--- src/rtl/bcd_counter_pkg.sv ---
// Shared types and helpers for the BCD up/down counter.
// Digit type, digit limits, BCD conversion and validation.
package bcd_counter_pkg;

  typedef logic [3:0] bcd_digit_t;

  localparam bcd_digit_t BCD_DIGIT_MAX = 4'd9;
  localparam bcd_digit_t BCD_DIGIT_MIN = 4'd0;
  localparam int BCD_MAX_DIGITS = 8;

  function automatic logic [31:0] to_bcd(
    input int value,
    input int digits
  );
    logic [31:0] r;
    int v;
    r = '0;
    v = value;
    for (int i = 0; i < BCD_MAX_DIGITS; i++) begin
      if (i < digits) begin
        r[4*i+:4] = 4'(v % 10);
        v = v / 10;
      end
    end
    return r;
  endfunction

  function automatic logic bcd_is_valid(
    input logic [31:0] vec,
    input int digits
  );
    logic ok;
    ok = 1'b1;
    for (int i = 0; i < BCD_MAX_DIGITS; i++) begin
      if (i < digits && vec[4*i+:4] > BCD_DIGIT_MAX)
        ok = 1'b0;
    end
    return ok;
  endfunction

endpackage

--- src/rtl/bcd_digit_step.sv ---
// One BCD digit of the up/down ripple chain (combinational).
// Ports: digit, up_down, step_in (carry/borrow in) -> digit_nxt, step_out.
module bcd_digit_step
  import bcd_counter_pkg::*;
(
  input  logic [3:0] digit,
  input  logic       up_down,
  input  logic       step_in,
  output logic [3:0] digit_nxt,
  output logic       step_out
);

  always_comb begin
    digit_nxt = digit;
    step_out  = 1'b0;
    if (step_in) begin
      if (up_down) begin
        if (digit >= BCD_DIGIT_MAX) begin
          digit_nxt = BCD_DIGIT_MIN;
          step_out  = 1'b1;
        end else begin
          digit_nxt = digit + 4'd1;
        end
      end else begin
        if (digit == BCD_DIGIT_MIN) begin
          digit_nxt = BCD_DIGIT_MAX;
          step_out  = 1'b1;
        end else begin
          digit_nxt = digit - 4'd1;
        end
      end
    end
  end

endmodule

--- src/rtl/bcd_updown_counter.sv ---
// Multi-digit BCD up/down counter, range 0..MAX_VALUE, load + pulses.
// Ports: clk, rst, en, up_down, load, load_val -> count, wrap,
// at_limit, load_err. Macro BCD_UPDOWN_COUNTER_SATURATE_EN: saturate.
module bcd_updown_counter
  import bcd_counter_pkg::*;
#(
  parameter int NUM_DIGITS = 2,
  parameter int MAX_VALUE  = 99
) (
  input  logic                    clk,
  input  logic                    rst,
  input  logic                    en,
  input  logic                    up_down,
  input  logic                    load,
  input  logic [4*NUM_DIGITS-1:0] load_val,
  output logic [4*NUM_DIGITS-1:0] count,
  output logic                    wrap,
  output logic                    at_limit,
  output logic                    load_err
);

  localparam int W = 4 * NUM_DIGITS;
  localparam logic [31:0] MAX_BCD32 =
    to_bcd(MAX_VALUE, NUM_DIGITS);
  localparam logic [W-1:0] MAX_BCD = MAX_BCD32[W-1:0];

  if (NUM_DIGITS < 1 || NUM_DIGITS > BCD_MAX_DIGITS)
  begin : g_bad_digits
    $error("NUM_DIGITS must be 1..8");
  end

  if (MAX_VALUE < 1 ||
      MAX_VALUE > (10 ** NUM_DIGITS) - 1)
  begin : g_bad_max
    $error("MAX_VALUE out of range for NUM_DIGITS");
  end

  logic [W-1:0]        count_q;
  logic [W-1:0]        count_d;
  logic [W-1:0]        step_nxt;
  logic [NUM_DIGITS:0] chain;
  logic                err_q;
  logic                err_d;
  logic                wrap_d;
  logic                hit_limit;
  logic                roll;
  logic                load_ok;

  assign chain[0] = 1'b1;

  for (genvar g = 0; g < NUM_DIGITS; g++) begin : g_digit
    bcd_digit_step u_step (
      .digit     (count_q[4*g+:4]),
      .up_down   (up_down),
      .step_in   (chain[g]),
      .digit_nxt (step_nxt[4*g+:4]),
      .step_out  (chain[g+1])
    );
  end

  assign hit_limit = up_down ? (count_q == MAX_BCD)
                             : (count_q == '0);

  // A ripple out of the top digit can only coincide with
  // the limit, but treat it as a roll so it never escapes.
  assign roll = hit_limit | chain[NUM_DIGITS];

  // With every digit legal, BCD order equals binary order.
  assign load_ok = bcd_is_valid(32'(load_val), NUM_DIGITS)
                && (load_val <= MAX_BCD);

  always_comb begin
    count_d = count_q;
    wrap_d  = 1'b0;
    err_d   = 1'b0;
    if (load) begin
      if (load_ok) count_d = load_val;
      else         err_d   = 1'b1;
    end else if (en) begin
      if (roll) begin
`ifdef BCD_UPDOWN_COUNTER_SATURATE_EN
        count_d = count_q;
`else
        count_d = up_down ? '0 : MAX_BCD;
        wrap_d  = 1'b1;
`endif
      end else begin
        count_d = step_nxt;
      end
    end
  end

  always_ff @(posedge clk) begin
    if (rst) begin
      count_q <= '0;
      err_q   <= 1'b0;
    end else begin
      count_q <= count_d;
      err_q   <= err_d;
    end
  end

`ifdef BCD_UPDOWN_COUNTER_SATURATE_EN
  logic unused_wrap;
  assign unused_wrap = wrap_d;
  assign wrap = 1'b0;
`else
  logic wrap_q;
  always_ff @(posedge clk) begin
    if (rst) wrap_q <= 1'b0;
    else     wrap_q <= wrap_d;
  end
  assign wrap = wrap_q;
`endif

  assign count    = count_q;
  assign load_err = err_q;
  assign at_limit = hit_limit;

endmodule

--- config.mk ---
export PLATFORM = asap7
export DESIGN_NAME = bcd_updown_counter
export DESIGN_NICKNAME = d
export VERILOG_FILES = /design/src/rtl/bcd_counter_pkg.sv /design/src/rtl/bcd_digit_step.sv /design/src/rtl/bcd_updown_counter.sv
export SDC_FILE = /design/constraint.sdc
export NUM_CORES = 1
export LEC_CHECK = 0
export BUFFER_PORTS_ARGS = -buffer_cell BUFx2_ASAP7_75t_R
export CORE_MARGIN = 3
export CORE_UTILIZATION = 55
export CORNER = BC
export CTS_CLUSTER_DIAMETER = 20
export DETAILED_ROUTE_END_ITERATION = 6
export PLACE_DENSITY_LB_ADDON = 0.1
export SLEW_MARGIN = 20
export SYNTH_ARGS = -nofsm -noshare
export SYNTH_HDL_FRONTEND = slang
export SYNTH_SLANG_ARGS = --single-unit
--- constraint.sdc ---
# times in ps, capacitances in fF
create_clock -name clk -period 260 [get_ports clk]
set_input_delay 39 -clock clk [delete_from_list [all_inputs] [get_ports clk]]
set_output_delay 39 -clock clk [all_outputs]
set_load 10 [all_outputs]
---- Yosys cells after proc, flatten, opt, wreduce, memory -nomap -nowiden ----
Cells that the tools add are included.
cells by class
  add/sub/neg operators ................... 4
  $mul .................................... 0
  div/mod/pow operators ................... 0
  magnitude comparators ................... 5
  eq/ne operators ......................... 2
  shift-type cells ........................ 0
  multiplexer cells ....................... 24
  bitwise operators ....................... 3
  reduce and logical (&&, ||, !) cells .... 10
operator list
  cell                   count
  $mux W8                5
  $mux W4                7
  $mux W1                12
  $add A4 B1 Y4 const B  2
  $eq A8 B8 Y1 const B   1
  $ge A4 B4 Y1 const B   2
  $gt A4 B4 Y1 const B   2
  $le A8 B8 Y1 const B   1
  $logic_not A4 Y1       2
  $logic_not A8 Y1       1
  $sub A4 B1 Y4 const B  2
  $reduce_and A3 Y1      1
  $reduce_bool A3 Y1     1
  $reduce_or A3 Y1       1
  $ne A2 B1 Y1 const B   1
  $not A1 Y1             2
  $reduce_and A2 Y1      1
  $reduce_bool A2 Y1     1
  $reduce_or A2 Y1       1
  $logic_and A1 B1 Y1    1
  $or A1 B1 Y1           1
storage, ports and cells
  flip-flop bits (word level) ............. 10
  bits in latches ......................... 0
  memory bits (writable) .................. 0
  bits in read-only memories .............. 0
  input port bits ......................... 13
  output and inout port bits .............. 11
  memories kept ........................... 0

---- Longest topological paths before layout ----
Gate-level depths: netlist of run 1.
  depth in word-level cells ............... 8
  gate-level depth with buffers ........... 7
  depth with buffers taken out ............ 5

---- By module ----
From an unflattened synthesis of run 1, not the netlist that was laid out.
unflattened totals
  cells, all modules ...................... 155
  area, all modules ....................... 16.373 um^2
modules (own cells, without submodules)
  module              times used  cells each  area each (um^2)  sequential area each (um^2)
  bcd_updown_counter  1           73          8.617             2.916
  bcd_digit_step      2           41          3.878             0.000

---- Worst setup path before layout of run 1 ----
Ideal clock, no wire load.
  kind .................................... input to output
  from .................................... input up_down
  to ...................................... output at_limit
  arrival ................................. 175.1 ps
  data required time ...................... 221.0 ps
  slack ................................... 45.9 ps
  stages .................................. 5
  path buffers ............................ 2
  cell sequence ........................... BUFx3 -> BUFx2 -> AND2x2 -> AND5x1 -> AO32x1
on the way
  word-level cells in the longest chain between the ends .. 1
ends and longest elaborated chain
  item                line                      RTL
  start: declaration  bcd_updown_counter.sv:13  input logic up_down,
  $mux W1             bcd_updown_counter.sv:61  assign hit_limit = up_down ? (count_q == MAX_BCD)
  end: declaration    bcd_updown_counter.sv:18  output logic at_limit,
Every way passes these cells.

---- Worst setup path in the final report of run 1 ----
  from .................................... register count_q[3], in the netlist count[3]
  to ...................................... output at_limit
on the way
  word-level cells in the longest chain between the ends .. 2
  elaborated cells on any way between the ends .. 3
  those cells by class .................... 1 x eq/ne; 1 x mux; 1 x reduce/logical
ends and longest elaborated chain
  item                                                     line                                                RTL
  start: declaration                                       bcd_updown_counter.sv:38                            logic [W-1:0] count_q;
  start signal: assignment                                 bcd_updown_counter.sv:98                            count_q <= count_d;
  $eq A8 B8 Y1 / $logic_not A8 Y1 (equally long branches)  bcd_updown_counter.sv:61, bcd_updown_counter.sv:62
  $mux W1 (*)                                              bcd_updown_counter.sv:61
Mark *: on every way between the ends. The rest lies on a longest branch, timed or not.

==> results of run 1 <==
## routing by layer
layer / vias to the layer above / part of all wire
M7: - / 0
M6: 0 / 0
M5: 0 / 0.068
M4: 10 / 0.13
M3: 95 / 0.40
M2: 677 / 0.40
M1: 504 / -
## area by class of cell
type / count / area [sq um]
clock buffer: 3 / 0.219
timing repair buffer: 24 / 1.76
fill: 140 / 8.33
inverter: 19 / 0.846
tap: 36 / 1.05
sequential: 10 / 2.92
multi-input combinational: 93 / 9.81
## stage by stage
stage	hold slack [ps]	setup slack (ps)	power [mW]
after floorplan	33.7	45.9	0.171
after global placement	51.3	51.1	0.181
after detailed placement	51.2	49.2	0.182
after CTS	19.8	22.1	0.215
after global routing	18.4	14.9	0.223
final	20.2	22.3	0.215
## where the power goes
part	leakage, nW	internal (mW)	total (mW)	switching (mW)
Sequential	1.62	0.0648	0.0765	0.0117
Clock	0.130	0.0156	0.0349	0.0193
Combinational	8.33	0.0458	0.103	0.0577
## state kept, by name (all words and copies together) (netlist names)
signal,cells
wrap,1
load_err,1
count,8
## critical path, cell delays in order, from the launching register on
cell and delay (ps):
DFFHQNx1 56, INVx2 17, AND2x2 19, AND5x1 30, AO32x1 19, BUFx2 26
## kinds of logic after synthesis
| logic type | after synthesis | share of synthesized area |
|---|---|---|
| buffers and inverters | 30 | 0.135 |
| and+or+nand+nor | 46 | 0.294 |
| AOI/OAI and AO/OA | 45 | 0.351 |
| xor gates and xnor gates | 2 | 0.0218 |
| DFF | 10 | 0.198 |
## worst max path at each step
stage,startpoint,endpoint,slack [ps],cells after the start
2_1_floorplan,up_down,at_limit,46,5
3_3_place_gp,up_down,at_limit,51,5
3_5_place_dp,up_down,at_limit,49,5
4_1_cts,count[3]$_SDFFE_PP0P_,at_limit,22,5
5_1_grt,count[3]$_SDFFE_PP0P_,at_limit,15,5
6_report,count[3]$_SDFFE_PP0P_,at_limit,22,5
## synthesized netlist by cell type
cell and instances:
DFFHQNx1 10, BUFx3 3, OA211x2 7, OR3x2 1, AND3x2 2, AOI211x1 3
OR5x1 2, AND3x1 6, NAND2x1 8, INVx1 18, AND5x1 1, BUFx2 4
OA21x2 10, AO21x1 11, AND4x1 2, OAI21x1 1, OA222x2 1, NAND3x1 1
AO221x1 1, AOI21x1 3, AND2x2 7, OA22x2 1, NOR3x1 1, INVx2 1
OR3x1 7, XNOR2x2 2, NOR2x1 2, AO32x1 4, OR2x2 6, BUFx6f 4
OAI22x1 3
==> summary.md, run 1 <==
| Metric | Value |
|---|---|
| Status | `completed` |
| # hold bufs at CTS | `0` |
| Gr usage total | `0.0334` |
| M4 Usage GRT | `0.0148` |
| Total die area | `about 120 sq um` |
| Pre-Repair DR Iteration Count | `2` |
| Fin crit share | `0.914` |
| GR peak layer | `M2` |
| CTS sink cnt | `10` |
| CTS tree | `done` |
| Cts repair resizes | `0` |
| TritonCTS Buffers | `3` |
| DIE HEIGHT | `11.2 um` |
| Commonest non-fill, non-tap cell in the layout | `BUFx2` |
| DRC violations left | `0` |
| M3 usage | `0.0526` |
| Cell Count Post-Placement | `182` |
| Slew Limit Fails | `0` |
| Syn_nets | `146` |
| R2R Path Start | `count[2]$_SDFFE_PP0P_` |
| Dominant cell type by area after synthesis | `DFFHQNx1` |
| Fin. Hold Viols | `0` |
| H-tree Lvls | `1` |
| Worst r2r dst | `count[6]$_SDFFE_PP0P_` |
| N_diodes | `0` |
| Reg-to-reg setup timing slack | `roughly 68 ps` |
| Worst skew pair latency | `29 ps` |
| Nets | `164` |
| Sequential area share after synthesis | `0.198` |
| Worst Tran Pin Value | `just under 70 ps` |
| Core Rows | `18` |
| Worst vdd ir | `between 5 and 6 mV` |
| Critical Path Sink Type | `output port` |
| Mapped Cells | `~130` |
| Number of buffers added on ports | `23` |
| Final worst clock skew | `1.86 ps` |
| Setup repair after global routing missed its margin | `no` |
| Vias in the first global route | `1102` |
| Horiz. Die Dim | `11.2 um` |
| Max frequency | `4210 MHz` |
| Largest net degree at the start of global routing | `20` |
| Max Cap Viol | `0` |
| # setup viols final | `0` |
| Hold Path Sink | `count[7]$_SDFFE_PP0P_` |
| First-pass GRT wire length | `around 550 um` |
| M3 Routed Length | `139 um` |
| Post-route cell area | `16.6 sq um` |
| Final setup TNS | `0 ps` |
| Io pins | `24` |
| Clock Path Buffers | `2` |
| Synth top area cells | `DFFHQNx1, OA21x2, AO21x1` |
| Critical path data arrival time | `199 ps` |
| HPWL after detailed placement | `281 um` |
| Wirelength per Cell | `1.90 um` |
| Register bit total from synthesis | `10` |
| WP data required | `221 ps` |
| Tmin final | `approximately 240 ps` |
| Kind of critical path | `reg2out` |
| Core Area | `between 20 and 25 sq um` |
| Leak | `10.1 nW` |
| Vias per std cell | `slightly below 7` |
| CP startpoint kind | `register` |
| Hold/Removal Path Class | `in2reg` |
| Most frequent cells in the layout | `BUFx2, INVx1, AO21x1` |
| WHS Path Cells | `2` |
| Synth warn | `1` |
| Pwr Density | `between 10000 and 15000 nW/um^2` |
| Gp weighted congestion | `~0.50` |
| Path depth of the worst reg2reg path | `5` |
| Worst Path Max Fanout | `8` |
| Synthesized area per cell | `between 0.1 and 0.15 sq um` |
| GR Layer Usage M2 | `0.0793` |
| CTS root buffer | `BUFx2` |
| Detailed Route WL | `351 um` |
| HP Start | `rst` |
| Rel. slew slack | `0.788` |
| Routed Antenna Nets | `0` |
| Starting Density | `0.590` |
| Final Util | `0.666` |
| Distinct cells, synth | `31` |
| Clk slew on worst S/H paths | `14 ps` |
| Synthesized area | `14.7 sq um` |
| Postcts setup bufs | `0` |
| DRT iter0 DRCs | `54` |
| Syn-to-layout area delta | `12.9%` |
| Share of cells above drive strength 1 | `0.436` |
| Finished Layout Cells | `185` |
| Routed M2 length | `around 140 um` |
| Routed vias | `~1.3k` |
| Placed Area | `16.4 sq um` |
| M4 routed WL | `47 um` |
| Top-area cell type share of the netlist area | `0.198` |
| Total grt overflow | `0` |
Power figures use the tool's default switching activity.
==> run 2: changes to the inputs <==
--- a/config.mk
+++ b/config.mk
@@ -7,11 +7,11 @@
 export LEC_CHECK = 0
 export BUFFER_PORTS_ARGS = -buffer_cell BUFx2_ASAP7_75t_R
 export CORE_MARGIN = 3
-export CORE_UTILIZATION = 55
+export CORE_UTILIZATION = 50
 export CORNER = BC
 export CTS_CLUSTER_DIAMETER = 20
 export DETAILED_ROUTE_END_ITERATION = 6
-export PLACE_DENSITY_LB_ADDON = 0.1
+export PLACE_DENSITY = 0.78
 export SLEW_MARGIN = 20
 export SYNTH_ARGS = -nofsm -noshare
 export SYNTH_HDL_FRONTEND = slang
==> constraint.sdc (replaced) <==
# times in ps, capacitances in fF
create_clock -name clk -period 210 [get_ports clk]
set_input_delay 31.5 -clock clk [delete_from_list [all_inputs] [get_ports clk]]
set_output_delay 31.5 -clock clk [all_outputs]
set_load 10 [all_outputs]
==> summary.md, run 2 (synthesis results as in run 1) <==
| Metric | Value |
|---|---|
| Syn-to-layout area delta | `21.0%` |
| Fin. Hold Viols | `0 (unchanged)` |
| Max frequency | `4880 MHz` |
| Buf/Inv on CP | `2 (unchanged)` |
| Share of cells above drive strength 1 | `0.481 (+0.0450)` |
| First-pass GRT wire length | `575 um (+4.9%)` |
| Total die area | `131 sq um (+4.6%)` |
| Routed Antenna Nets | `0 (unchanged)` |
| Cell-internal power | `176 uW (+40%)` |
| Pwr Density | `16600 nW/um^2 (+28%)` |
| Critical-path cell list | `INVx2 -> AND2x4 -> AND5x1 -> AO32x1 -> BUFx6f` |
| Placed Area | `17.1 sq um (+4.6%)` |
| Setup repair after global routing missed its margin | `no` |
| Kind of critical path | `reg2out` |
| Clock power frac | `0.203 (+0.041)` |
| Number of buffers added on ports | `23 (unchanged)` |
| DIE HEIGHT | `11.4 um (+2.3%)` |
| Total grt overflow | `0 (unchanged)` |
| CTS tree | `done` |
| Status | `completed` |
| Clk slew on worst S/H paths | `18 ps (+3 ps)` |
| Gp weighted congestion | `0.510 (+2.1%)` |
| Io pins | `24 (unchanged)` |
| Worst Tran Pin Value | `49.9 ps (-17.8 ps)` |
| Core Area | `27.7 sq um (+11%)` |
| Post-route cell area | `17.8 sq um (+7.2%)` |
| Final worst slack | `5.01 ps (-17.3 ps)` |
| NetSw | `118 uW (+33%)` |
| Critical Path Sink Type | `output port` |
| Nets | `174 (+6.1%)` |
| DRT iter0 DRCs | `44 (-19%)` |
| Largest stage delay, worst path | `42 ps (-14 ps)` |
| Slew Limit Fails | `0 (unchanged)` |
| Wirelength per Cell | `1.91 um (+0.62%)` |
| Switch share | `0.402 (-0.0113)` |
| N_diodes | `0 (unchanged)` |
| CP startpoint kind | `register` |
| Vias per std cell | `6.74 (-3.0%)` |
| Clock Path Buffers | `2 (unchanged)` |
| Starting Density | `0.531 (-0.0590)` |
| Max FFs per register | `8 (unchanged)` |
| Worst Path Max Fanout | `5 (-3)` |
| CP top delay family | `simple AND/OR/NAND/NOR gates` |
| CTS sink cnt | `10 (unchanged)` |
| H-tree Lvls | `1 (unchanged)` |
| WP data required | `179 ps (-43 ps)` |
| Design Power | `295 uW (+37%)` |
| Max Cap Viol | `0 (unchanged)` |
| Final setup TNS | `0 ps (unchanged)` |
| Flop pwr share | `0.295 (-0.061)` |
| Dpl ws | `26.5 ps (-22.7 ps)` |
| TritonCTS Buffers | `3 (unchanged)` |
| CTS root buffer | `BUFx2` |
| Horiz. Die Dim | `11.4 um (+2.3%)` |
| # setup viols final | `0 (unchanged)` |
| Gr usage total | `0.0335 (+0.0000907)` |
| DRC violations left | `0 (unchanged)` |
| Final Util | `0.643 (-0.0234)` |
| Final worst clock skew | `2.39 ps (+0.530 ps)` |
| Largest net degree at the start of global routing | `17 (-15%)` |
| Critical path data arrival time | `173 ps (-25 ps)` |
| Detailed Route WL | `378 um (+7.7%)` |
| Critical-path top delay cell | `DFFHQNx1` |
| Tmin final | `205 ps` |
| Fin crit share | `0.976` |
| Most frequent cells in the layout | `BUFx2, INVx1, AO21x1, BUFx3, OA21x2` |
| # hold bufs at CTS | `0 (unchanged)` |
| Rel. slew slack | `0.844 (+0.0557)` |
| Combinational share of power | `0.502 (+0.021)` |
| Commonest non-fill, non-tap cell in the layout | `BUFx2` |
| Hold/Removal Path Class | `in2reg` |
| Worst vdd ir | `7.56 mV (+41%)` |
| Core Rows | `19 (+1)` |
| Routed vias | `1335 (+3.8%)` |
| Pre-Repair DR Iteration Count | `2 (unchanged)` |
| HPWL after detailed placement | `304 um (+8.1%)` |
| Leak | `11.5 nW (+14%)` |
| Worst skew pair latency | `31 ps (+2 ps)` |
| Vias in the first global route | `1164 (+5.6%)` |
## run 2: cell count changes in the layout (fill, tap and decap cells not counted), sizes merged
cell | previous run | this run
BUF | 27 | 38
## run 2: power groups by stage
stage | clock [mW] | combinational (mW) | sequential, mW
after floorplan | 0 | 0.127 | 0.0854
after global placement | 0 | 0.141 | 0.0898
after detailed placement | 0 | 0.142 | 0.0900
after CTS | 0.0597 | 0.145 | 0.0869
after global routing | 0.0623 | 0.152 | 0.0873
final | 0.0598 | 0.148 | 0.0871
## run 2: worst paths after layout
check / to / start / slack [ps] / depth (start not counted)
worst min-delay path: count[7]$_SDFFE_PP0P_ / rst / 10 / 2
worst max register to register: count[7]$_SDFFE_PP0P_ / count[2]$_SDFFE_PP0P_ / 27 / 6
worst max-delay path: at_limit / count[3]$_SDFFE_PP0P_ / 5 / 5
worst min register to register: count[3]$_SDFFE_PP0P_ / count[3]$_SDFFE_PP0P_ / 56 / 2
## run 2: per-layer routing
| metal | GRT usage | wire length (um) | vias to the layer above |
|---|---|---|---|
| M1 | - | - | 525 |
| M2 | 0.0720 | 136 | 699 |
| M3 | 0.0562 | 165 | 96 |
| M4 | 0.0167 | 49 | 15 |
| M5 | 0.0207 | 27 | 0 |
| M6 | 0 | 0 | 0 |
| M7 | 0 | 0 | - |
## run 2: stage by stage
stage | instances | hold slack [ps]
floorplan | 133 | 26.2
global placement | 192 | 43.1
detailed placement | 192 | 43.2
CTS | 197 | 9.39
global route | 198 | 8.72
finish | 198 | 10.1
## run 2: area by class of cell
class	instances	area [sq um]
multi-input cells	93	9.87
fillers	159	9.90
repair buffers	34	2.71
clock buffers	4	0.335
inverters	19	0.846
flip-flops and latches	10	2.93
well taps	38	1.11
## run 2: repair_timing
action,4_1_cts,5_1_grt
resized for setup,2,3
hold endpoints to repair,0,0
endpoints found under the setup margin,1,1
setup buffers,1,1
==> run 3: changes to the inputs <==
--- a/config.mk
+++ b/config.mk
@@ -6,12 +6,13 @@
 export NUM_CORES = 1
 export LEC_CHECK = 0
 export BUFFER_PORTS_ARGS = -buffer_cell BUFx2_ASAP7_75t_R
-export CORE_MARGIN = 3
-export CORE_UTILIZATION = 50
+export CORE_MARGIN = 1.5
+export CORE_UTILIZATION = 55
 export CORNER = BC
 export CTS_CLUSTER_DIAMETER = 20
 export DETAILED_ROUTE_END_ITERATION = 6
-export PLACE_DENSITY = 0.78
+export PLACE_DENSITY = 0.81
+export REMOVE_ABC_BUFFERS = 1
 export SLEW_MARGIN = 20
 export SYNTH_ARGS = -nofsm -noshare
 export SYNTH_HDL_FRONTEND = slang
==> constraint.sdc (replaced) <==
# times in ps, capacitances in fF
create_clock -name clk -period 202 [get_ports clk]
set_input_delay 30.3 -clock clk [delete_from_list [all_inputs] [get_ports clk]]
set_output_delay 30.3 -clock clk [all_outputs]
set_load 10 [all_outputs]
==> summary.md, run 3 (synthesis results as in run 1) <==
| Metric | Value |
|---|---|
| Status | `completed` |
| Vias in the first global route | `1192 (+2.4%)` |
| Final worst clock skew | `1.97 ps (-0.428 ps)` |
| Area of the multi-input gates | `9.81 sq um (-0.59%)` |
| Gr usage total | `0.0593 (+0.0257)` |
| Nets | `178 (+2.3%)` |
| Design Power | `309 uW (+4.8%)` |
| Worst Path Max Fanout | `3 (-2)` |
| Worst Tran Pin Value | `44.2 ps (-5.67 ps)` |
| Max frequency | `5010 MHz` |
| Dpl ws | `21.9 ps (-4.62 ps)` |
| Pre-Repair DR Iteration Count | `2 (unchanged)` |
| Core Area | `24.9 sq um (-10%)` |
| Largest net degree at the start of global routing | `14 (-3)` |
| CTS sink cnt | `10 (unchanged)` |
| WHS Path Cells | `2 (unchanged)` |
| CP startpoint kind | `register` |
| DRC violations left | `0 (unchanged)` |
| Reg-to-reg setup timing slack | `24 ps (-3 ps)` |
| Tmin final | `between 150 and 200 ps` |
| HP Start | `rst` |
| Final worst slack | `2.36 ps (-2.66 ps)` |
| DIE HEIGHT | `8.17 um (-28%)` |
| Wirelength per Cell | `1.73 um (-9.6%)` |
| Clock Path Buffers | `2 (unchanged)` |
| DRT iter0 DRCs | `37 (-16%)` |
| CTS root buffer | `BUFx2` |
| Leak | `11.9 nW (+3.6%)` |
| Clk slew on worst S/H paths | `15 ps (-2 ps)` |
| Slew Limit Fails | `0 (unchanged)` |
| Rel. slew slack | `0.862 (+0.0177)` |
| Worst skew pair latency | `30 ps (about the same)` |
| Path depth of the worst reg2reg path | `6 (unchanged)` |
| Kind of critical path | `reg2out` |
| # setup viols final | `0 (unchanged)` |
| TritonCTS Buffers | `3 (unchanged)` |
| Hold/Removal Path Class | `in2reg` |
| Worst r2r dst | `count[7]$_SDFFE_PP0P_` |
| R2R Path Start | `count[1]$_SDFFE_PP0P_` |
| Horiz. Die Dim | `8.17 um (-28%)` |
| Worst vdd ir | `8.21 mV (+8.6%)` |
| Largest stage delay, worst path | `42 ps (about the same)` |
| Critical-path cell list | `INVx2 -> AND2x2 -> AND5x1 -> AO32x1 -> BUFx6f` |
| Most frequent cells in the layout | `BUFx2, INVx1, BUFx3` |
| Core Rows | `18 (-1)` |
| N_diodes | `0 (unchanged)` |
| Final setup TNS | `0 ps (unchanged)` |
| Setup repair after global routing missed its margin | `no` |
| Max Cap Viol | `0 (unchanged)` |
| Total grt overflow | `0 (unchanged)` |
| Critical-path top delay cell | `DFFHQNx1` |
| Reg area | `2.96 sq um (+1.0%)` |
| Number of buffers added on ports | `23 (unchanged)` |
| Critical Path Sink Type | `output port` |
| # hold bufs at CTS | `0 (unchanged)` |
| Detailed Route WL | `345 um (-8.7%)` |
| Routed Antenna Nets | `0 (unchanged)` |
| Vias per std cell | `6.70 (-0.63%)` |
| HPWL after detailed placement | `264 um (-13%)` |
| WP data required | `172 ps (-7 ps)` |
| Commonest non-fill, non-tap cell in the layout | `BUFx2` |
| Pwr Density | `17100 nW/um^2 (+3.3%)` |
| Syn-to-layout area delta | `22.8%` |
| Total die area | `66.8 sq um (-49%)` |
| Fill count | `133 (-16%)` |
| Fin crit share | `0.988` |
| Routed vias | `1340 (+0.37%)` |
| Share of cells above drive strength 1 | `0.506 (+0.0248)` |
| CTS tree | `done` |
| Critical path data arrival time | `169 ps (-4 ps)` |
| Gp weighted congestion | `0.520 (+2.0%)` |
| Starting Density | `0.590 (+0.0590)` |
| Hold Path Sink | `count[7]$_SDFFE_PP0P_` |
| Fin. Hold Viols | `0 (unchanged)` |
| Max FFs per register | `8 (unchanged)` |
| H-tree Lvls | `1 (unchanged)` |
| Io pins | `24 (unchanged)` |
| First-pass GRT wire length | `529 um (-8.0%)` |
run 3: how the worst max path moves through the flow:
stage                     slack, ps                  start        to
after global routing           0.01  count[3]$_SDFFE_PP0P_  at_limit
final                             2  count[3]$_SDFFE_PP0P_  at_limit
after detailed placement         22                up_down  at_limit
after floorplan                 -10  count[7]$_SDFFE_PP0P_  at_limit
after global placement           23                up_down  at_limit
after CTS                       0.3  count[7]$_SDFFE_PP0P_  at_limit
run 3: repair_timing:
| action | 4_1_cts | 5_1_grt |
|---|---|---|
| gates resized for setup | 4 | 2 |
| setup buffers | 2 | 4 |
| setup endpoints to repair | 1 | 1 |
run 3: report_power, final:
part | switching [mW] | leakage, nW | internal [mW]
combinational | 0.0853 | 9.90 | 0.0707
clock | 0.0295 | 0.217 | 0.0318
sequential | 0.00765 | 1.75 | 0.0838
run 3: critical path: cells and delay by family, from the launching register on:
| family | cells | cell delay [ps] |
|---|---|---|
| compound gates | 1 | 22 |
| buf+inv | 2 | 27 |
| flops | 1 | 42 |
| simple gates | 2 | 47 |
run 3: per-stage QoR:
step	utilization	hold WS (ps)	area [sq um]	std cells
finish	0.725	11.7	18.1	200
global route	0.725	10.8	18.1	200
CTS	0.709	11.5	17.7	196
detailed placement	0.685	42.5	17.1	190
global placement	0.685	42.4	17.1	190
floorplan	-	25.0	13.6	122
run 3: routing by layer:
metal  part of all wire  wire length (um)  up-vias  track usage
M1                    -                 -      533            -
M2                 0.39               136      681        0.137
M3                 0.43               150      109        0.108
M4                0.099                34       17       0.0110
M5                0.067                23        0       0.0341
M6                    0                 0        0            0
M7                    0                 0        -            0
run 3: layout make-up:
| class | count | share of cell area |
|---|---|---|
| clock buffer | 4 | 0.0186 |
| inverter | 19 | 0.0468 |
| multi-input combinational | 93 | 0.543 |
| sequential | 10 | 0.164 |
| tap | 36 | 0.0581 |
| timing repair buffer | 38 | 0.169 |
